<file path="config.mk">
export PLATFORM = ihp-sg13g2
export DESIGN_NAME = struct_sig_reader
export DESIGN_NICKNAME = d
export VERILOG_FILES = /design/src/rtl/struct_sig_reader.sv
export SDC_FILE = /design/constraint.sdc
export NUM_CORES = 1
export LEC_CHECK = 0
export BUFFER_PORTS_ARGS = -buffer_cell sg13g2_buf_2
export CELL_PAD_IN_SITES_DETAIL_PLACEMENT = 0
export CELL_PAD_IN_SITES_GLOBAL_PLACEMENT = 2
export CORE_ASPECT_RATIO = 1.75
export CORE_UTILIZATION = 44
export DETAILED_ROUTE_END_ITERATION = 6
export PLACE_DENSITY = 0.86
export SYNTH_ARGS = -nofsm -noshare
export SYNTH_HDL_FRONTEND = slang
export SYNTH_SLANG_ARGS = --single-unit
</file>
<file path="constraint.sdc">
create_clock -name clk -period 2.44 [get_ports clk]
set_input_delay 0.244 -clock clk [delete_from_list [all_inputs] [get_ports clk]]
set_output_delay 0.244 -clock clk [all_outputs]
set_load 0.03 [all_outputs]
</file>
<file path="src/rtl/struct_sig_reader.sv">
// struct_sig_reader
//   Samples the packed {x, y, z} signal struct, requires each new value to
//   hold for SETTLE consecutive sampled cycles before committing it, and
//   queues every committed value in a small first-word-fall-through FIFO.
//   A downstream consumer drains the FIFO through out_valid/out_ready.
//
// Ports
//   clk, rst        : single clock, synchronous active-high reset
//   sig_i[2:0]      : incoming struct {x, y, z}, x = bit 2
//   out_valid       : FIFO holds at least one event
//   out_ready       : consumer takes the head entry this cycle
//   out_sig[2:0]    : head entry (0 while empty), out_x/out_y/out_z = fields
//   committed[2:0]  : last committed value
//   level           : FIFO occupancy, reads DEPTH when full
//   overflow        : sticky, an event was dropped on a full FIFO
//   glitch_cnt[7:0] : saturating count of aborted candidates
module struct_sig_reader #(
    parameter int SETTLE = 10,
    parameter int DEPTH  = 4
) (
    input  logic                   clk,
    input  logic                   rst,
    input  logic [2:0]             sig_i,
    output logic                   out_valid,
    input  logic                   out_ready,
    output logic [2:0]             out_sig,
    output logic                   out_x,
    output logic                   out_y,
    output logic                   out_z,
    output logic [2:0]             committed,
    output logic [$clog2(DEPTH):0] level,
    output logic                   overflow,
    output logic [7:0]             glitch_cnt
);

    localparam int AW = $clog2(DEPTH);
    localparam int LW = AW + 1;
    localparam logic [7:0]    LAST = 8'(SETTLE - 1);
    localparam logic [LW-1:0] FULL = LW'(DEPTH);

    typedef struct packed {
        logic x;
        logic y;
        logic z;
    } sig_t;

    typedef enum logic {IDLE, SETTLING} state_t;

    state_t        state, state_n;
    logic [2:0]    sig_q;
    logic [2:0]    cand, cand_n;
    logic [7:0]    cnt, cnt_n;
    logic          commit;
    logic          glitch;

    sig_t          mem [DEPTH];
    logic [AW-1:0] wr_ptr, rd_ptr;
    logic          full;
    logic          do_push, do_pop;
    sig_t          head;

    // ---------------------------------------------------------------
    // Settle FSM: next state and datapath strobes
    // ---------------------------------------------------------------
    always_comb begin
        state_n = state;
        cand_n  = cand;
        cnt_n   = cnt;
        commit  = 1'b0;
        glitch  = 1'b0;
        case (state)
            IDLE: begin
                if (sig_q != committed) begin
                    cand_n  = sig_q;
                    cnt_n   = 8'd1;
                    state_n = SETTLING;
                end
            end
            SETTLING: begin
                if (sig_q == cand) begin
                    if (cnt == LAST) begin
                        commit  = 1'b1;
                        cnt_n   = 8'd0;
                        state_n = IDLE;
                    end else begin
                        cnt_n = cnt + 8'd1;
                    end
                end else begin
                    glitch = 1'b1;
                    // Falling back to the committed value is not a new event.
                    if (sig_q == committed) begin
                        cnt_n   = 8'd0;
                        state_n = IDLE;
                    end else begin
                        cand_n = sig_q;
                        cnt_n  = 8'd1;
                    end
                end
            end
            default: state_n = IDLE;
        endcase
    end

    always_ff @(posedge clk) begin
        if (rst) begin
            state <= IDLE;
            sig_q <= 3'b000;
            cand  <= 3'b000;
            cnt   <= 8'd0;
        end else begin
            state <= state_n;
            sig_q <= sig_i;
            cand  <= cand_n;
            cnt   <= cnt_n;
        end
    end

    // ---------------------------------------------------------------
    // Event FIFO
    // ---------------------------------------------------------------
    assign full      = (level == FULL);
    assign out_valid = (level != '0);
    assign do_pop    = out_valid && out_ready;
    // A full FIFO still accepts the push when the head leaves this cycle.
    assign do_push   = commit && (!full || do_pop);

    always_ff @(posedge clk) begin
        if (do_push) mem[wr_ptr] <= sig_t'(cand);
    end

    always_ff @(posedge clk) begin
        if (rst) begin
            committed  <= 3'b000;
            wr_ptr     <= '0;
            rd_ptr     <= '0;
            level      <= '0;
            overflow   <= 1'b0;
            glitch_cnt <= 8'd0;
        end else begin
            if (commit) committed <= cand;
            if (commit && full && !do_pop) overflow <= 1'b1;
            if (glitch && glitch_cnt != 8'hFF) glitch_cnt <= glitch_cnt + 8'd1;
            if (do_push) wr_ptr <= wr_ptr + 1'b1;
            if (do_pop)  rd_ptr <= rd_ptr + 1'b1;
            case ({do_push, do_pop})
                2'b10:   level <= level + 1'b1;
                2'b01:   level <= level - 1'b1;
                default: level <= level;
            endcase
        end
    end

    // Head is forced to zero while empty so stale entries never show.
    assign head    = out_valid ? mem[rd_ptr] : '0;
    assign out_sig = head;
    assign out_x   = head.x;
    assign out_y   = head.y;
    assign out_z   = head.z;

endmodule

</file>
# After elaboration in Yosys (flattened, before gate mapping)
# Memory sizes are Yosys's and may differ from the RTL's. A register that Yosys moved wholly into a read port is not among the register bits.
# Index checks and enable logic that the tools add are counted.
dict set report op_classes {
  add_sub_neg 6
  n_eq_ne 11
  muxes 25
  n_bitwise 1
  n_reduce_logical 11
}
# op n
set ops {}
lappend ops {{8-bit 2-to-1 mux} 3}
lappend ops {{8-bit by 1-bit adder with 8-bit output, second input constant} 2}
lappend ops {{8-bit one-hot mux with 2 select lines} 1}
lappend ops {{1-bit 2-to-1 mux} 12}
lappend ops {{3-bit 2-to-1 mux} 4}
lappend ops {{3-bit one-hot mux with 2 select lines} 2}
lappend ops {{8-bit by 4-bit == test with 1-bit output, second input constant} 1}
lappend ops {{8-bit inequality test, second input constant} 1}
lappend ops {{3-bit == test} 2}
lappend ops {{2-bit inequality test, second input constant} 3}
lappend ops {{1-bit logical AND} 5}
lappend ops {{2-bit by 1-bit adder with 2-bit output, second input constant} 2}
lappend ops {{2-bit 2-to-1 mux} 2}
lappend ops {{3-bit by 1-bit adder with 3-bit output, second input constant} 1}
lappend ops {{3-bit == test, second input constant} 1}
lappend ops {{3-bit inequality test} 1}
lappend ops {{3-bit AND reduction} 1}
lappend ops {{3-bit nonzero test} 1}
lappend ops {{3-bit by 1-bit subtractor with 3-bit output, second input constant} 1}
lappend ops {{2-bit by 1-bit == test with 1-bit output, second input constant} 1}
lappend ops {{2-bit == test, second input constant} 1}
lappend ops {{1-bit zero test} 2}
lappend ops {{1-bit one-hot mux with 2 select lines} 1}
lappend ops {{2-bit nonzero test} 1}
lappend ops {{2 further kinds} 2}
dict set report word_totals {
  register_bits 34
  mem_bits_rw 12
  inputBits 6
  n_memories 1
}
# name depth word_bits rd rd_ports_with_merged_regs wr line
set mem_list {}
lappend mem_list {mem 4 3 1 1 1 56} ;# sig_t mem [DEPTH];

# Logic depth before layout (Yosys ltp)
# Gate-level depths: netlist of run 1.
dict set report depth {
  ltp_word 7
  ltp_mapped 6
}

# Worst setup path before layout of run 1
# OpenSTA, ideal clock, no wires.
dict set report synth_path {
  kind {register -> register}
  start {register cnt[0]}
  end {memory mem[1][0] in the netlist's numbering}
  arrival_ns 1.205
  required_ns 2.322
  slack_ns 1.117
  path_stages_with_launch 6
  synth_period_minus_slack_ns 1.323
  cell_sequence {dfrbpq_1 nor2b_2 nand4_1 nor3_2 nand3_1 mux2_1}
}
dict set report synth_between {
  elab_chain_len 7
}
# item line
set synth_rtl {}
lappend synth_rtl {{from (decl)} 52} ;# logic [7:0] cnt, cnt_n;
lappend synth_rtl {{from (signal assigned)} 114} ;# cnt <= cnt_n;
lappend synth_rtl {{8-bit by 4-bit == test with 1-bit output} 81} ;# if (cnt == LAST) begin
lappend synth_rtl {{1-bit 2-to-1 mux} 81}
lappend synth_rtl {{1-bit 2-to-1 mux} 80} ;# if (sig_q == cand) begin
lappend synth_rtl {{1-bit 2-to-1 mux} 71} ;# case (state)
lappend synth_rtl {{1-bit logical AND} 125} ;# assign do_push = commit && (!full || do_pop);
lappend synth_rtl {{1-bit 2-to-1 mux} 128} ;# if (do_push) mem[wr_ptr] <= sig_t'(cand);
lappend synth_rtl {{1-bit 2-to-1 mux (not written as such)} 128}
lappend synth_rtl {{to (decl)} 56}
# No other way between the ends.

# Worst setup path after layout of run 1
dict set report layout_path {
  start {register cnt[0]}
  end {memory mem[1][2] in the netlist's numbering}
}
# Same word-level chain as after synthesis.

==> impl_metrics.json, run 1 <==
{
  "dieArea_mm2": 0.0181,
  "hold_viol": 0,
  "antenna_left": 0,
  "cap_violations": 0,
  "synth_cell_types": 30,
  "grt_pass1_vias": 1713,
  "cp_max_fo": 7,
  "synth_seq_cells": 48,
  "grt_pass1_wl_mm": 10.7,
  "drv_fanout": 0,
  "p_leak_nw": 295,
  "die_h_um": 165,
  "use_metal2": 0.173,
  "drive_above_1_share": 0.130,
  "first_iter_violations": 72,
  "ir_drop_v": 0.00194,
  "layout.nets": 308,
  "critPathKind": "flop to flop",
  "synth_ff_type": "dfrbpq_1",
  "timing.setup.tns_ns": 0,
  "clk_latency_ns": 0.23,
  "clockRootBuffer": "buf_4",
  "wl_per_cell_um": 21.6,
  "io_pins": 28,
  "ys_warn_count": 1,
  "groute.layer.metal3.usage": 0.0656,
  "cts.hold.buffers_added": 0,
  "core_mm2": 0.00950,
  "clock_sinks": 48,
  "grt_antenna_before_repair": 0,
  "num-fill-cells": 570,
  "cp-start-kind": "flop",
  "pre_cts_ws_ns": 0.826,
  "cts-buffers-inserted": 9,
  "drc": 0,
  "syn_avg_cell_area_um2": 19.4,
  "portBuffers": 27,
  "drt-pass1-iter-count": 4,
  "hold_class": "primary input to flop",
  "nWellTaps": 0,
  "initial_utilization": 0.450,
  "rsz0062_at_grt": "false",
  "powerDensity_mw_per_mm2": 305,
  "grtUsagemetal4": 0,
  "diodes": 0,
  "clockBufferDepth": 2,
  "grt-ovfl-total": 0,
  "period_needed_ns": 1.62,
  "vias_per_cell": 5.40,
  "synth_area_mm2": 0.00427,
  "grt_usage": 0.0554,
  "fmax_ghz": 0.616,
  "maxSlewHeadroom": 0.844,
  "skew_ns": 0.00527,
  "drt_wl_total_mm": 6.48,
  "dr_total_vias": 1619,
  "die_width_um": 109,
  "cts_setup_buffers": 0,
  "fin_crit_sh": 0.665,
  "dp_hpwl_mm": 5.07,
  "path_clk_slew_ns": 0.05,
  "run_status": "completed",
  "gp_congestion": 0.468,
  "grt_max_degree": 9,
  "rows": 34,
  "tightest_slew_ns": 0.391,
  "worstPathArrival_ns": 1.73,
  "area_delta_synth_final_pct": 16.3,
  "cts_repair_resize_count": 0,
  "globalRoute.busiestLayer": "Metal2",
  "cts_tree": "built",
  "setup_viol_count_final": 0,
  "drv_slew": 0,
  "crit_path_end_kind": "flop",
  "crit_required_ns": 2.55,
  "h-tree-depth": 3,
  "synth_cells": 220,
  "seq_area_frac_synth": 0.550,
  "layout_setup_ws_ns": 0.816
}
stage by stage:
stage          area, µm²  hold slack (ns)  std cells  utilization  total power [mW]
4_1_cts             4970            0.144        300        0.523              1.53
3_5_place_dp        4840            0.283        291        0.509              1.23
6_report            4970            0.158        300        0.523              1.51
5_1_grt             4970            0.125        300        0.523              1.58
3_3_place_gp        4840            0.281        291        0.509              1.23
2_1_floorplan       4610            0.298        267            -              1.20
where the power goes:
part           switching, mW  internal (mW)
Clock                  0.162          0.136
Sequential            0.0187           1.09
Combinational         0.0601         0.0505
Total                  0.241           1.27
cells in the mapped netlist (2+ instances only):
cell	count	share of area
a21o_1	4	0.012
a21oi_1	7	0.015
a22oi_1	2	0.0051
and2_1	7	0.015
and3_1	2	0.0059
and4_1	4	0.014
buf_1	9	0.015
dfrbpq_1	48	0.55
inv_1	6	0.0076
mux2_1	19	0.081
mux4_1	3	0.027
nand2_1	9	0.015
nand2b_1	2	0.0042
nand3_1	10	0.021
nand4_1	10	0.025
nor2_1	25	0.042
nor2b_1	13	0.028
nor3_1	4	0.0085
nor4_1	2	0.0051
o21ai_1	6	0.013
xnor2_1	11	0.037
xor2_1	9	0.031
state kept, by name (all words and copies together) (netlist names), named ones only:
register / count
rd_ptr: 2
level: 3
cand: 3
mem: 12
sig_q: 3
wr_ptr: 2
overflow: 1
committed: 3
cnt: 8
glitch_cnt: 8
state: 1
cell families (layout without fill, tap and decap cells):
family,after synthesis,in the layout,synth area share
xor+xnor,20,20,0.0679
compound gates,20,20,0.0480
simple gates,94,94,0.202
mux,22,22,0.107
other cells,1,48,0.00170
buf+inv,15,48,0.0229
flops,48,48,0.550
final cells by class:
type | count | area (µm²) | share of cell area
Clock buffer | 9 | 131 | 0.0263
Inverter | 6 | 32.7 | 0.00657
Multi-Input combinational cell | 156 | 1820 | 0.366
Sequential cell | 48 | 2350 | 0.473
Tie cell | 48 | 348 | 0.0701
Timing Repair Buffer | 33 | 288 | 0.0581
layout by cell type (no fill, tap or decap), types with 2 or more instances in the layout:
| master | instances |
|---|---|
| nand2b_1 | 2 |
| xnor2_1 | 11 |
| buf_1 | 6 |
| a21o_1 | 4 |
| and4_1 | 4 |
| and3_1 | 2 |
| mux2_1 | 19 |
| a22oi_1 | 2 |
| nand4_1 | 10 |
| nand3_1 | 10 |
| nor3_1 | 4 |
| tiehi | 48 |
| buf_4 | 9 |
| a21oi_1 | 7 |
| nand2_1 | 9 |
| o21ai_1 | 6 |
| and2_1 | 7 |
| dfrbpq_1 | 48 |
| mux4_1 | 3 |
| nor4_1 | 2 |
| inv_1 | 6 |
| nor2b_1 | 13 |
| buf_2 | 27 |
| nor2_1 | 25 |
| xor2_1 | 9 |
per-layer routing:
metal   wire, µm  up-vias
Metal5         0        -
Metal1         -      921
Metal3      2310       15
Metal2      4070      683
Metal4       100        0
worst paths after layout:
| path | startpoint | depth (start not counted) | end | slack [ns] |
|---|---|---|---|---|
| min | sig_i[1] | 2 | sig_q[1] | 0.16 |
| max reg2reg | cnt[0] | 5 | mem[1][2] | 0.82 |
| max | cnt[0] | 5 | mem[1][2] | 0.82 |
| min reg2reg | overflow | 2 | overflow | 0.29 |
worst max-delay path, stage by stage (launching register included):
cell	delay, ns
dfrbpq_1	0.25
nor2b_2	0.15
nand4_1	0.35
nor3_2	0.26
nand3_1	0.29
mux2_1	0.20
Power figures use the tool's default switching activity.
==> inputs of run 2 (changes only) <==
CORE_UTILIZATION = 37   (was 44)
PLACE_DENSITY = 0.77   (was 0.86)
clock period = 1.49 ns   (was 2.44 ns; I/O delays follow)
==> run 2 against run 1 <==
Combinational power is 75% higher. Global-route usage is 0.53 points lower. Worst setup slack worse by 0.60 ns. Cell count is 5.0% higher. Via count is 3.8% higher. Largest power group unchanged. Highest routed layer unchanged.
==> impl_metrics.json, run 2 (same netlist as run 1, synthesis figures left out) <==
{
  "diodes": 0,
  "cts_repair_resize_count": 0,
  "nWellTaps": 0,
  "crit_required_ns": 1.55,
  "grt-ovfl-total": 0,
  "vias_per_cell": 5.33,
  "grt_max_degree": 9,
  "hold_viol": 0,
  "tightest_slew_ns": 0.339,
  "portBuffers": 27,
  "maxSlewHeadroom": 0.865,
  "antenna_left": 0,
  "dr_total_vias": 1680,
  "pre_cts_ws_ns": 0.226,
  "drv_slew": 0,
  "run_status": "completed",
  "cts_setup_buffers": 0,
  "wl_per_cell_um": 21.6,
  "largest_reg_flops": 12,
  "p_leak_nw": 398,
  "layout.nets": 323,
  "powerDensity_mw_per_mm2": 536,
  "dieArea_mm2": 0.0206,
  "skew_ns": 0.00333,
  "clockRootBuffer": "buf_8",
  "initial_utilization": 0.379,
  "die_h_um": 177,
  "ir_drop_v": 0.00452,
  "rr_startpoint": "sig_q[1]",
  "drt_wl_total_mm": 6.80,
  "cp_max_fo": 7,
  "fin_util": 0.458,
  "h-tree-depth": 3,
  "setup_viol_count_final": 0,
  "drive_above_1_share": 0.133,
  "worstPathArrival_ns": 1.34,
  "grt_antenna_before_repair": 0,
  "gp_congestion": 0.467,
  "path_clk_slew_ns": 0.03,
  "fmax_ghz": 0.786,
  "die_width_um": 116,
  "cap_violations": 0,
  "cp-start-kind": "flop",
  "first_iter_violations": 102,
  "area_delta_synth_final_pct": 20.8,
  "top_register": "mem",
  "drt-pass1-iter-count": 4,
  "layout_setup_ws_ns": 0.217,
  "clock_sinks": 48,
  "min_from": "sig_i[2]",
  "clk_latency_ns": 0.18,
  "grt_usage": 0.0501,
  "cts.hold.buffers_added": 0,
  "rows": 37,
  "io_pins": 28,
  "cts_tree": "built",
  "period_needed_ns": 1.27,
  "reg_top3": "mem: 12 flops, cnt: 8 flops, glitch_cnt: 8 flops",
  "core_mm2": 0.0113,
  "hold_class": "primary input to flop",
  "grt_pass1_vias": 1793,
  "dp_hpwl_mm": 5.34,
  "drc": 0,
  "grt_pass1_wl_mm": 11.0,
  "crit_path_end_kind": "flop",
  "drv_fanout": 0,
  "critPathKind": "flop to flop",
  "timing.setup.tns_ns": 0,
  "rsz0062_at_grt": "false",
  "cp-startpoint": "sig_q[1]",
  "clockBufferDepth": 2,
  "fin_crit_sh": 0.854,
  "cts-buffers-inserted": 9,
  "power_mw": 2.77,
  "final_cell_mix": "48 x dfrbpq_1, 48 x tiehi, 30 x buf_2"
}
run 2: final timing paths:
path                    to  slack (ns)  cells after the start
setup / recovery  level[0]        0.22                      6
hold / removal    sig_q[2]        0.12                      2
setup reg to reg  level[0]        0.22                      6
hold reg to reg   overflow        0.29                      2
run 2: worst max-delay path, stage by stage, from the launching register on:
cell	delay [ns]
dfrbpq_1	0.21
xnor2_1	0.16
nand4_1	0.18
buf_1	0.12
nor2_2	0.16
mux2_1	0.21
mux2_1	0.13
run 2: final cells by class:
type	count	area (µm²)
tie cells	48	348
fillers	692	6110
repair buffers	48	403
multi-input cells	156	1820
flip-flops and latches	48	2350
inverters	6	32.7
clock buffers	9	212
run 2: layer usage:
metal | wire length (µm) | up-vias | track usage
Metal4 | 65 | 0 | 0
Metal3 | 2520 | 17 | 0.0647
Metal2 | 4220 | 715 | 0.148
Metal5 | 0 | - | 0
Metal1 | - | 948 | -
run 2: power breakdown:
group          internal (mW)  switching (mW)
Combinational         0.0862           0.108
Sequential              1.79          0.0244
Clock                  0.443           0.316
run 2: metrics by stage:
stage	instances	hold slack [ns]	instance area (µm²)
after floorplan	267	0.239	4610
after global placement	306	0.281	4950
after detailed placement	306	0.286	4950
after CTS	315	0.115	5160
after global routing	315	0.104	5160
final	315	0.119	5160
